**config.mk**
```make
export PLATFORM = ihp-sg13g2
export DESIGN_NAME = krv_avalon_arbiter
export DESIGN_NICKNAME = d
export VERILOG_FILES = /design/src/rtl/krv_avalon_arbiter.sv
export SDC_FILE = /design/constraint.sdc
export NUM_CORES = 1
export LEC_CHECK = 0
export ABC_AREA = 0
export BUFFER_PORTS_ARGS = -buffer_cell sg13g2_buf_4
export CAP_MARGIN = 10
export CORE_ASPECT_RATIO = 0.5
export CORE_MARGIN = 22
export CORE_UTILIZATION = 45
export CTS_CLUSTER_SIZE = 4
export DETAILED_ROUTE_END_ITERATION = 10
export PLACE_DENSITY_LB_ADDON = 0.25
export SLEW_MARGIN = 0
export SYNTH_ARGS = -nofsm -noshare
export SYNTH_HDL_FRONTEND = slang
export SYNTH_SLANG_ARGS = --single-unit
```
**constraint.sdc**
```tcl
create_clock -name clock -period 8.7 [get_ports clock]
set_input_delay 0.87 -clock clock [delete_from_list [all_inputs] [get_ports clock]]
set_output_delay 0.87 -clock clock [all_outputs]
set_load 0.05 [all_outputs]
```
**src/rtl/krv_avalon_arbiter.sv**
```systemverilog
// krv_avalon_arbiter: shares one Avalon-MM master between an instruction and a data port.
// Data wins by default; a saturating starvation counter forces an instruction grant.
module krv_avalon_arbiter #(
  parameter int ADDR_W     = 32,
  parameter int STARVE_MAX = 4
) (
  input  logic              clock,
  input  logic              reset,
  input  logic              imem_read,
  input  logic [ADDR_W-1:0] imem_addr,
  output logic [31:0]       imem_readdata,
  output logic              imem_ack,
  input  logic              dmem_read,
  input  logic              dmem_write,
  input  logic [ADDR_W-1:0] dmem_addr,
  input  logic [31:0]       dmem_writedata,
  input  logic [3:0]        dmem_byteenable,
  output logic [31:0]       dmem_readdata,
  output logic              dmem_ack,
  output logic [ADDR_W-1:0] avm_address,
  output logic              avm_read,
  output logic              avm_write,
  output logic [31:0]       avm_writedata,
  output logic [3:0]        avm_byteenable,
  input  logic [31:0]       avm_readdata,
  input  logic              avm_waitrequest,
  output logic              cpu_waitrequest
);

  // Handshake: a requester holds read/write until its one-cycle ack; the master side
  // holds every avm_* output stable while avm_waitrequest is high.
  typedef enum logic [1:0] {IDLE, BUS_I, BUS_D, RESP} state_e;

  localparam logic [3:0] STARVE_LIM = 4'(STARVE_MAX);

  state_e            state_q;
  logic [3:0]        starve_cnt_q;
  logic [3:0]        starve_cnt_d;
  logic [ADDR_W-1:0] avm_address_q;
  logic              avm_read_q;
  logic              avm_write_q;
  logic [31:0]       avm_writedata_q;
  logic [3:0]        avm_byteenable_q;
  logic [31:0]       imem_readdata_q;
  logic [31:0]       dmem_readdata_q;
  logic              imem_ack_q;
  logic              dmem_ack_q;

  logic dmem_req;
  logic dmem_wins;
  logic imem_wins;

  assign dmem_req  = dmem_read | dmem_write;
  assign dmem_wins = dmem_req & ~(imem_read & (starve_cnt_q == STARVE_LIM));
  assign imem_wins = imem_read & ~dmem_wins;

  // Counts data grants taken while the instruction port was waiting.
  always_comb begin
    starve_cnt_d = starve_cnt_q;
    if (imem_wins) begin
      starve_cnt_d = '0;
    end else if (dmem_wins && imem_read && (starve_cnt_q != STARVE_LIM)) begin
      starve_cnt_d = starve_cnt_q + 4'd1;
    end
  end

  always_ff @(posedge clock or posedge reset) begin
    if (reset) begin
      state_q          <= IDLE;
      starve_cnt_q     <= '0;
      avm_address_q    <= '0;
      avm_read_q       <= 1'b0;
      avm_write_q      <= 1'b0;
      avm_writedata_q  <= '0;
      avm_byteenable_q <= '0;
      imem_readdata_q  <= '0;
      dmem_readdata_q  <= '0;
      imem_ack_q       <= 1'b0;
      dmem_ack_q       <= 1'b0;
    end else begin
      case (state_q)
        IDLE: begin
          imem_ack_q   <= 1'b0;
          dmem_ack_q   <= 1'b0;
          starve_cnt_q <= starve_cnt_d;
          if (dmem_wins) begin
            // A simultaneous read+write is carried out as a write.
            state_q          <= BUS_D;
            avm_address_q    <= dmem_addr;
            avm_write_q      <= dmem_write;
            avm_read_q       <= ~dmem_write;
            avm_writedata_q  <= dmem_write ? dmem_writedata : 32'h0;
            avm_byteenable_q <= dmem_byteenable;
          end else if (imem_wins) begin
            state_q          <= BUS_I;
            avm_address_q    <= imem_addr;
            avm_write_q      <= 1'b0;
            avm_read_q       <= 1'b1;
            avm_writedata_q  <= 32'h0;
            avm_byteenable_q <= 4'hF;
          end
        end
        BUS_I, BUS_D: begin
          if (!avm_waitrequest) begin
            avm_read_q  <= 1'b0;
            avm_write_q <= 1'b0;
            state_q     <= RESP;
            if (state_q == BUS_I) begin
              imem_readdata_q <= avm_readdata;
              imem_ack_q      <= 1'b1;
            end else begin
              if (avm_read_q) begin
                dmem_readdata_q <= avm_readdata;
              end
              dmem_ack_q <= 1'b1;
            end
          end
        end
        RESP: begin
          imem_ack_q <= 1'b0;
          dmem_ack_q <= 1'b0;
          state_q    <= IDLE;
        end
        default: begin
          state_q <= IDLE;
        end
      endcase
    end
  end

  assign avm_address     = avm_address_q;
  assign avm_read        = avm_read_q;
  assign avm_write       = avm_write_q;
  assign avm_writedata   = avm_writedata_q;
  assign avm_byteenable  = avm_byteenable_q;
  assign imem_readdata   = imem_readdata_q;
  assign dmem_readdata   = dmem_readdata_q;
  assign imem_ack        = imem_ack_q;
  assign dmem_ack        = dmem_ack_q;
  assign cpu_waitrequest = (imem_read | dmem_read | dmem_write) & ~(imem_ack_q | dmem_ack_q);

endmodule

```
Word level (Yosys, flattened, before mapping)
Cells that the tools add are included.
W data, S select, Z words.
{"block": "totals", "wordCells": 77, "in_bits": 138, "output_inout_bits": 137, "ff_bits": 142}
{"block": "op_classes", "n_eq_ne": 9, "reduce_logical": 16, "mux": 26, "n_bitwise": 14, "addsub": 1}
{"cell": "$mux W32", "n": 5}
{"cell": "$mux W4", "n": 4}
{"cell": "$reduce_and A2 Y1", "n": 5}
{"cell": "$mux W1", "n": 9}
{"cell": "$pmux W1 S2", "n": 4}
{"cell": "$mux W2", "n": 3}
{"cell": "$ne A2 B2 Y1 const B", "n": 3}
{"cell": "$not A1 Y1", "n": 6}
{"cell": "$pmux W2 S3", "n": 1}
{"cell": "$reduce_and A3 Y1", "n": 2}
{"cell": "$reduce_bool A2 Y1", "n": 3}
{"cell": "$add A4 B1 Y4 const B", "n": 1}
{"cell": "$and A1 B1 Y1", "n": 4}
{"cell": "$eq A2 B2 Y1 const B", "n": 2}
{"cell": "$eq A4 B3 Y1 const B", "n": 1}
{"cell": "$ne A4 B3 Y1 const B", "n": 1}
{"cell": "$or A1 B1 Y1", "n": 4}
{"cell": "$reduce_and A4 Y1", "n": 1}
{"cell": "$reduce_or A2 Y1", "n": 2}
{"cell": "$ne A3 B3 Y1 const B", "n": 1}
{"cell": "$eq A2 B1 Y1 const B", "n": 1}
{"cell": "$logic_and A1 B1 Y1", "n": 2}
{"cell": "$logic_not A2 Y1", "n": 1}

Depth between registers and ports, before layout
Gate-level depths: netlist of run 1.
{"block": "logic_depth", "ltp_word": 9, "mapped_depth": 7, "mapped_depth_nobuf": 4}

Worst setup path before layout of run 1
Ideal clock, no wire load.
{"block": "synth_path", "path_type": "input to output", "startpoint": "input port imem_read", "endpoint": "output port cpu_waitrequest", "arrival_time_ps": 1397, "required_time_ps": 7830, "setup_slack_ps": 6433, "stages": 2, "cell_sequence": "nor3_2 nor3_1"}
{"block": "synth_between", "elab_chain_cells": 3}
{"item": "from (decl)", "line_no": "9", "text": "input logic imem_read,"}
{"item": "$or A1 B1 Y1 (2 in a row)", "line_no": "140", "text": "assign cpu_waitrequest = (imem_read | dmem_read | dmem_write) & ~(imem_ack_q | dmem_ack_q);"}
{"item": "$and A1 B1 Y1", "line_no": "140"}
{"item": "to (decl)", "line_no": "27", "text": "output logic cpu_waitrequest"}
Every way passes these cells.

Final worst setup path of run 1
{"block": "layout_path", "startpoint": "input port imem_read", "endpoint": "register avm_address_q[2], in the netlist avm_address[2]"}
{"block": "layout_between", "elab_chain_cells": 7, "word_cells_on_any_way": 8, "classes_between": "1 x mux; 5 x bitwise; 2 x reduce/logical"}
{"item": "$and A1 B1 Y1", "line_no": "54", "text": "assign dmem_wins = dmem_req & ~(imem_read & (starve_cnt_q == STARVE_LIM));"}
{"item": "$not A1 Y1", "line_no": "54"}
{"item": "$and A1 B1 Y1", "line_no": "54"}
{"item": "$not A1 Y1", "line_no": "55", "text": "assign imem_wins = imem_read & ~dmem_wins;"}
{"item": "$and A1 B1 Y1", "line_no": "55"}
{"item": "$reduce_bool A2 Y1 (no line)"}
{"item": "$reduce_and A2 Y1 (no line)"}
{"item": "to (signal assigned)", "line_no": "89", "text": "avm_address_q <= dmem_addr;"}
{"item": "to (signal assigned)", "line_no": "96", "text": "avm_address_q <= imem_addr;"}
{"item": "to (decl)", "line_no": "39", "text": "logic [ADDR_W-1:0] avm_address_q;"}
Several ways; a longest one is shown, not always the timed one.
A chain may end at the register's enable or synchronous reset.

==> run metrics, run 1 <==
run status finished, violations left; failing checks max-fanout violations; 1st-iter DRT viols ~250; Tightest Pin Transition 359.8 ps; total wire length 28,620 um; Seq. cell area between 6000 and 7000 um^2; Final nets between 1,000 and 1,500; ant diodes 0; register bit total from synthesis 142; die area ~43,000 um^2; Synth Instances 531; Metal3 Track Usage GR between 10% and 20%; placed cell count between 800 and 900; layout cell share with drive strength beyond 1 between 40 and 50%; final std cells w/o fill approximately 900; most frequent cells in the layout buf_4, dfrbpq_1, buf_1; fmax 0.4222 GHz; leakage approximately 0.67 uW; critical path class in -> reg; Mean Syn Cell Area ~22 um^2; hold buffers post-CTS 0; Tap Cells 0; Synth area leaders dfrbpq_1, mux2_1, nand2_2; Required @ worst endpoint between 8000 and 9000 ps; Fin Clk Skew about 12 ps; Die X around 270 um; clock buffer count from CTS 49; # rows 29; DR vias/cell 5.587; Power per Cell Area 207.1 nW/um^2; Max Cap Violations 0; Metal2 Usage GRT roughly 25%; period utilization between 20% and 30%; HP Class reg -> reg; pre-CTS setup slack ~6000 ps; Simple-Gate Fraction of Synth Area a little over a tenth; Num Clock Sinks about 140; grt ovf 0; Fillers 1,134; CTS tree built; die height 157.6 um; core outline area between 20,000 and 25,000 um^2; dpl hpwl 23,280 um; most common cell after layout, fill and taps aside buf_4; Initial Util 46.64%; cts repair resizes 0; main combinational cell family by area after synthesis simple AND/OR/NAND/NOR gates; post-synthesis mux area share between 10% and 20%; vias in the first global route 5,378; final non-filler cell area ~17,000 um^2; yosys warns 1; root buf cell buf_8; max-fanout violation count 1; area of the multi-input gates 3574 um^2; final core occ 67.43%; placed cell area 15,200 um^2; Yosys top cell by area dfrbpq_1; r2r setup slk 6790 ps; Final Setup Violations 0; IO Port Bufs 274; CTS Buffer Depth 3; number of remaining DRC errors 0; Slew Viols, Final 0; routability cong. approximately 0.57; largest net degree at the start of global routing 17; register area share after synthesis between 50% and 60%; unrepaired setup endpoints after global routing false; Vias 5,017; VDD IR max about 0.0034 V; worst rel slew slack between 80% and 90%; Clock Pin Slew Worst Setup and Hold Paths 20 ps; CP Capture Type flop; minimum clock period between 2000 and 2500 ps; Startpoint Class input pin; grt peak-use layer Metal2; TNS Setup 0 ps; DR WL/cell ~32 um; Final Hold Fails 0; Post-CTS Setup Bufs 0; Arr. time, crit path between 2000 and 3000 ps; Yosys top cell area share between 50% and 60%; post-route setup slack ~6300 ps; I/O pin count about 280; H-Tree Depth 5; grt Metal4 use 0%; first-pass GRT wire length ~42,000 um; Pre-antenna DRT Iters 4; post-synthesis cell area approximately 12,000 um^2; xor and xnor area share after synthesis 0.1251%; post-synthesis compound-gate area fraction under 10%; Net Count, Synth around 670; antenna violations before repair 0; count of cell types in the netlist 31; Worst Path Max Fanout 8; gr usage total under 10%; DRT antenna net count 0; area delta synth->final 44.58%; Clock Latency Late Sink about 370 ps
==> flip-flops by register name, indices dropped and copies added (netlist names) <==
| signal | flops |
|---|---|
| avm_address | 32 |
| avm_byteenable | 4 |
| avm_read | 1 |
| avm_write | 1 |
| avm_writedata | 32 |
| dmem_ack | 1 |
| dmem_readdata | 32 |
| imem_ack | 1 |
| imem_readdata | 32 |
| starve_cnt_q | 4 |
| state_q | 2 |
==> critical path, cell delays in order <==
cell	delay, ps
buf_4	70
nor3_2	170
nand2b_2	170
buf_1	160
buf_1	180
buf_1	190
buf_1	160
buf_1	150
buf_1	140
buf_1	170
a21oi_1	70
a22oi_1	90
==> where the power goes <==
group	internal (uW)	total [uW]	switching [uW]
combinational	486	1260	779
sequential	1310	1420	117
clock	549	788	239
==> per-stage QoR <==
stage	hold WS, ps	power [uW]
after detailed placement	277.7	2708
final	281.2	3476
after CTS	284.5	3502
after floorplan	307.7	2264
after global routing	297.2	3614
after global placement	275.0	2684
==> synth_stat cells (all sizes together) <==
master and number:
and2 2, nor2b 3, nand3b 3, dfrbpq 142, xor2 1, a22oi 37
nand2b 3, a21oi 34, buf 38, nand2 102, nor2 8, or2 2
mux2 64, a21o 4, nor4 1, or3 1, nand3 2, nand4 1
o21ai 41, nor3 5, inv 37
==> path summary, 6_finish.rpt <==
kind,start,endpoint,cells after the start
worst max-delay path,imem_read,avm_address[2]$_DFFE_PP0P_,12
worst min-delay path,avm_writedata[15]$_DFFE_PP0P_,avm_writedata[15]$_DFFE_PP0P_,2
worst max register to register,state_q[0]$_DFFE_PP0P_,avm_address[2]$_DFFE_PP0P_,11
worst min register to register,avm_writedata[15]$_DFFE_PP0P_,avm_writedata[15]$_DFFE_PP0P_,2
max in group asynchronous,reset,imem_readdata[15]$_DFFE_PP0P_,6
min in group asynchronous,reset,imem_readdata[17]$_DFFE_PP0P_,2
==> layer usage <==
layer / wire, um / vias up
Metal1: - / 2637
Metal4: 328 / 2
Metal2: 17870 / 2317
Metal5: 11 / -
Metal3: 10410 / 61
==> cell type report <==
| type | instances | area share (%) |
|---|---|---|
| multi-input cells | 314 | 21.30 |
| flip-flops and latches | 142 | 41.45 |
| clock buffers | 49 | 8.962 |
| repair buffers | 342 | 26.64 |
| inverters | 37 | 1.200 |
| clock inverters | 14 | 0.4541 |
==> cell families (layout without fill, tap and decap cells) <==
logic type	count (synthesis)	after routing
flops	142	142
xor+xnor	1	1
buf+inv	75	442
simple gates	133	133
compound gates	116	116
mux	64	64
No activity file was read; power rests on OpenSTA's default activity.
==> inputs of run 2 (changes only) <==
- ABC_AREA: 0 -> 1
- clock period: 8.7 -> 2.4 ns (I/O delays scaled with it)
==> run metrics, run 2 <==
Required @ worst endpoint 2640 ps (-6290 ps); clock buffer count from CTS 49 (unchanged); Pre-antenna DRT Iters 4 (unchanged); die area 42,990 um^2 (+0.63%); Initial Util 46.92% (+0.28 points); CP Capture Type flop; Post-CTS Setup Bufs 0 (unchanged); most frequent cells in the layout buf_4, nand2_1, dfrbpq_1; total wire length 29,960 um (+4.7%); DR WL/cell 26.91 um (-16%); post-synthesis cell area 11,700 um^2 (+0.81%); Worst Path Max Fanout 8 (unchanged); most common cell after layout, fill and taps aside buf_4; leakage 0.6370 uW (-5.1%); Arr. time, crit path 1750 ps (-850 ps); Synth top cells by count nand2_1, dfrbpq_1, inv_1; Tightest Pin Transition 349.4 ps (-10.36 ps); Final Hold Fails 0 (unchanged); Synth Instances 736 (+39%); run status finished, violations left; first-pass GRT wire length 45,110 um (+6.9%); minimum clock period between 1500 and 2000 ps; ys flop type dfrbpq_1; Metal2 Usage GRT 27.09% (+1.7 points); Fillers 1,174 (+3.5%); Tap Cells 0 (unchanged); I/O pin count 275 (unchanged); Synth area leaders dfrbpq_1, nand2_1, o21ai_1; Hold Worst Slack 55.43 ps (-225.8 ps); Startpoint Class flop; Clk pwr share 22.8% (about the same); sequential power share 41.2% (+0.3 points); ant diodes 0 (unchanged); Final nets 1,239 (+21%); Final Setup Violations 0 (unchanged); Combinational Power Share 36.0% (-0.4 points); die height 158.0 um (+0.29%); core outline area 24,940 um^2 (+0.21%); unrepaired setup endpoints after global routing false; net load switching power 4184 uW (+270%); count of cell types in the netlist 19 (-39%); P_int 8276 uW (+250%); register bit total from synthesis 142 (unchanged); VDD IR max 0.03748 V (+1000%); largest net degree at the start of global routing 17 (unchanged); number of remaining DRC errors 0 (unchanged); Net Sw Frac 33.58% (+0.94 points); grt ovf 0 (unchanged); CTS Buffer Depth 3 (unchanged); yosys warns 1 (unchanged); CTS tree built; DR vias/cell 5.301 (-5.1%); most frequent cell after synthesis nand2_1; Power per Cell Area 720.8 nW/um^2 (+250%); dpl hpwl 24,620 um (+5.7%); cts repair resizes 0 (unchanged); Die X 272.1 um (+0.34%); area delta synth->final 47.71%; grt peak-use layer Metal2; H-Tree Depth 5 (unchanged); Hold Crit Start dmem_writedata[21]; Vias 5,900 (+18%); Max Cap Violations 0 (unchanged); IO Port Bufs 274 (unchanged); grt Metal4 use 0.07326% (+0.073 points); register area share after synthesis 59.44% (-0.49 points); Slew Viols, Final 0 (unchanged); Metal3 Track Usage GR 11.45% (-0.24 points); HP Class in -> reg; TNS Setup 0 ps (unchanged); layout cell share with drive strength beyond 1 30.01% (-13 points); r2r setup slk 890 ps (-5900 ps); Yosys top cell area share 59.44% (-0.49 points); critical path startpoint starve_cnt_q[2]$_DFFE_PP0P_; Clock Latency Late Sink 360 ps (about the same); Num Clock Sinks 142 (unchanged); vias in the first global route 6,275 (+17%); critical path class reg -> reg; max-fanout violation count 1 (unchanged); Clock Pin Slew Worst Setup and Hold Paths 30 ps (about the same); # rows 29 (unchanged); failing checks max-fanout violations; Yosys top cell by area dfrbpq_1; Net Count, Synth 874 (+31%); root buf cell buf_8; FF-to-FF Start starve_cnt_q[2]$_DFFE_PP0P_; 1st-iter DRT viols 267 (+9.0%); gr usage total 9.140% (+0.30 points); worst rel slew slack 86.06% (+0.41 points); period utilization 62.83%; DRT antenna net count 0 (unchanged); final core occ 69.31% (+1.9 points); antenna violations before repair 0 (unchanged); Fin Clk Skew 6.079 ps (-5.978 ps); Mean Syn Cell Area 15.90 um^2 (-27%); fmax around 0.66 GHz; routability cong. 0.5459 (-3.8%); hold buffers post-CTS 0 (unchanged)
## run 2: critical path: stages, from the launching register on
cell and delay, ps:
dfrbpq_1 220, inv_1 50, nor2_1 70, nand3_1 130, buf_1 160, nand2_1 100
buf_1 160, buf_1 150, buf_1 160, nand2_1 80, nand3_1 50, nand2_1 50
## run 2: per-layer routing
metal	wire length, um	up-vias
Metal5	0	-
Metal3	10150	97
Metal1	-	3151
Metal4	711	0
Metal2	19090	2652
## run 2: layout make-up
type                            count  area (um^2)  share of cell area, %
Multi-Input combinational cell    436         3527                  20.41
Sequential cell                   142         6956                  40.24
Clock buffer                       49         1504                  8.702
Inverter                          114        627.8                  3.632
Clock inverter                     14        76.20                 0.4409
Timing Repair Buffer              358         4594                  26.58
## run 2: kinds of logic after synthesis
family / synth area share (%)
and+or+nand+nor: 21.43
buffers and inverters: 10.42
DFF: 59.44
AOI/OAI and AO/OA: 8.712
## run 2: final timing paths
| check | to | cells past startpoint |
|---|---|---|
| hold / removal | avm_writedata[21]$_DFFE_PP0P_ | 3 |
| hold reg to reg | imem_readdata[15]$_DFFE_PP0P_ | 2 |
| max in group asynchronous | avm_writedata[12]$_DFFE_PP0P_ | 5 |
| setup / recovery | avm_address[19]$_DFFE_PP0P_ | 11 |
| min in group asynchronous | imem_readdata[0]$_DFFE_PP0P_ | 2 |
| setup reg to reg | avm_address[19]$_DFFE_PP0P_ | 11 |
## run 2: through the flow
stage | total power (uW) | cells | cell area (um^2) | setup slack (ps)
3_5_place_dp | 9678 | 1050 | 15710 | 774.2
4_1_cts | 12550 | 1113 | 17290 | 918.9
5_1_grt | 12990 | 1113 | 17290 | 757.1
6_report | 12460 | 1113 | 17290 | 892.2
3_3_place_gp | 9587 | 1050 | 15710 | 898.1
2_1_floorplan | 7933 | 736 | 11700 | 714.6
## run 2: power by group through the flow
| stage | logic (uW) | clock network [uW] | registers (uW) |
|---|---|---|---|
| 2_1_floorplan | 1220 | 0 | 6710 |
| 3_3_place_gp | 4450 | 0 | 5140 |
| 3_5_place_dp | 4530 | 0 | 5150 |
| 4_1_cts | 4540 | 2870 | 5140 |
| 5_1_grt | 4790 | 2980 | 5220 |
| 6_report | 4480 | 2840 | 5130 |
==> inputs of run 3 (changes only) <==
- clock period: 2.4 -> 1.43 ns (I/O delays scaled with it)
==> run metrics, run 3 (same netlist as run 2, synthesis figures left out) <==
Hold Worst Slack 31.52 ps (-23.92 ps); core outline area 24,940 um^2 (unchanged); grt peak-use layer Metal2; Fillers 1,053 (-10%); FF-to-FF Start state_q[1]$_DFFE_PP0P_; Startpoint Class flop; CTS tree built; Hold EP avm_address[1]$_DFFE_PP0P_; most common cell after layout, fill and taps aside buf_4; HP Class in -> reg; r2r setup slk 170 ps (-720 ps); Metal3 wire length 11,250 um (+11%); sequential power share 40.6% (-0.6 points); vias in the first global route 6,566 (+4.6%); Max Cap Violations 0 (unchanged); dpl hpwl 25,250 um (+2.6%); critical path class reg -> reg; P_int 14,090 uW (+70%); Worst Path Max Fanout 8 (unchanged); leakage 0.5876 uW (-7.8%); Initial Util 46.92% (unchanged); I/O pin count 275 (unchanged); largest net degree at the start of global routing 17 (unchanged); Metal3 Track Usage GR 12.44% (+0.99 points); Arr. time, crit path 1480 ps (-270 ps); antenna violations before repair 0 (unchanged); Power per Cell Area 1143 nW/um^2 (+59%); die area 42,990 um^2 (unchanged); Metal4 WL 958 um (+35%); H-Tree Depth 5 (unchanged); Final Setup Violations 0 (unchanged); Seq. cell area 6956 um^2 (unchanged); IO Port Bufs 274 (unchanged); TNS Setup 0 ps (unchanged); CTS Buffer Depth 3 (unchanged); grt Metal4 use 0.09419% (+0.021 points); Required @ worst endpoint 1650 ps (-990 ps); total wire length 33,010 um (+10%); DRT antenna net count 0 (unchanged); Slew Viols, Final 0 (unchanged); first-pass GRT wire length 49,360 um (+9.4%); routability cong. 0.5483 (+0.44%); layout cell share with drive strength beyond 1 29.68% (-0.33 points); Clk pwr share 22.4% (-0.4 points); net load switching power 7186 uW (+72%); root buf cell buf_8; minimum clock period 1262 ps (-245.6 ps); gr usage total 10.03% (+0.89 points); period utilization 88.27% (+25 points); run status finished, violations left; Final Hold Fails 0 (unchanged); # rows 29 (unchanged); unrepaired setup endpoints after global routing false; area delta synth->final 59.12%; Final nets 1,322 (+6.7%); Metal2 WL 20,800 um (+8.9%); Die X 272.1 um (unchanged); Tightest Pin Transition 245.1 ps (-104.3 ps); Tap Cells 0 (unchanged); Num Clock Sinks 142 (unchanged); number of remaining DRC errors 0 (unchanged); worst reg-to-reg path cell count 7 (-4); fmax 0.7923 GHz (+19%); hold depth 5 (+2); Vias 6,441 (+9.2%); 1st-iter DRT viols 315 (+18%); failing checks max-fanout violations; Pre-antenna DRT Iters 4 (unchanged); Clock Latency Late Sink 360 ps (about the same); area of the multi-input gates 3527 um^2 (unchanged); grt ovf 0 (unchanged); ant diodes 0 (unchanged); CP Capture Type flop; most frequent cells in the layout buf_4, nand2_1, dfrbpq_1; die height 158.0 um (unchanged); DR vias/cell 5.385 (+1.6%); Fin Clk Skew 10.50 ps (+4.421 ps); Hold Crit Start imem_addr[1]; Combinational Power Share 37.0% (+1.0 points); worst rel slew slack 90.23% (+4.2 points); Clock Pin Slew Worst Setup and Hold Paths 30 ps (about the same); Net Sw Frac 33.77% (+0.20 points); Metal2 Usage GRT 29.88% (+2.8 points); Worst R2R End dmem_readdata[27]$_DFFE_PP0P_; DR WL/cell 27.60 um (+2.6%); max-fanout violation count 1 (unchanged); VDD IR max 0.01320 V (-65%); clock buffer count from CTS 49 (unchanged)
-- run 3: cell types whose count changed in the layout (fill, tap and decap cells not counted), sizes merged --
| cell | before | now |
|---|---|---|
| buf | 407 | 422 |
| dlygate4sd3 | 0 | 68 |
-- run 3: metal layers --
layer / part of all wire [%] / vias up
Metal4: 2.9 / 0
Metal1: - / 3314
Metal2: 63 / 2975
Metal3: 34 / 152
Metal5: 0 / -
-- run 3: worst max path at each step --
stage	from	end	slack, ps	depth (start not counted)
after floorplan	dmem_read	cpu_waitrequest	310	6
after detailed placement	state_q[1]$_DFFE_PP0P_	dmem_readdata[30]$_DFFE_PP0P_	200	8
final	state_q[1]$_DFFE_PP0P_	dmem_readdata[27]$_DFFE_PP0P_	170	7
after global placement	state_q[1]$_DFFE_PP0P_	avm_address[10]$_DFFE_PP0P_	250	7
after CTS	state_q[1]$_DFFE_PP0P_	dmem_readdata[30]$_DFFE_PP0P_	200	8
after global routing	state_q[1]$_DFFE_PP0P_	dmem_readdata[27]$_DFFE_PP0P_	30	7
-- run 3: area by class of cell --
class,count,share of cell area (%)
Timing Repair Buffer,441,31.82
Inverter,114,3.391
Sequential cell,142,37.36
Clock buffer,49,8.078
Clock inverter,14,0.4092
Multi-Input combinational cell,436,18.94
-- run 3: power by group through the flow --
| stage | clock network [uW] | registers (uW) | logic [uW] |
|---|---|---|---|
| after floorplan | 0 | 11200 | 2050 |
| after global placement | 0 | 8610 | 7620 |
| after detailed placement | 0 | 8630 | 7740 |
| after CTS | 4790 | 8620 | 7880 |
| after global routing | 5000 | 8750 | 8370 |
| final | 4770 | 8630 | 7870 |
-- run 3: per-stage QoR --
step | worst slack, ps | util, % | total power (uW) | std cells | instance area (um^2)
2_1_floorplan | 307.5 | - | 13300 | 736 | 11710
3_5_place_dp | 204.5 | 63.87 | 16370 | 1065 | 15930
5_1_grt | 25.49 | 74.66 | 22130 | 1196 | 18620
4_1_cts | 201.9 | 74.66 | 21290 | 1196 | 18620
3_3_place_gp | 247.5 | 63.84 | 16230 | 1064 | 15920
6_report | 167.8 | 74.66 | 21280 | 1196 | 18620
-- run 3: what timing repair did --
item                                    4_1_cts  5_1_grt
hold buffers                                 68        0
gates resized for setup                       0        0
setup buffers                                 0        0
endpoints found under the hold margin       101        0
endpoints found under the setup margin        0        0
-- run 3: critical path: stages (launching register included) --
cell,delay (ps)
dfrbpq_1,200
nor2b_1,180
nand3_1,110
buf_4,120
buf_2,90
buf_1,140
buf_1,160
o21ai_1,130
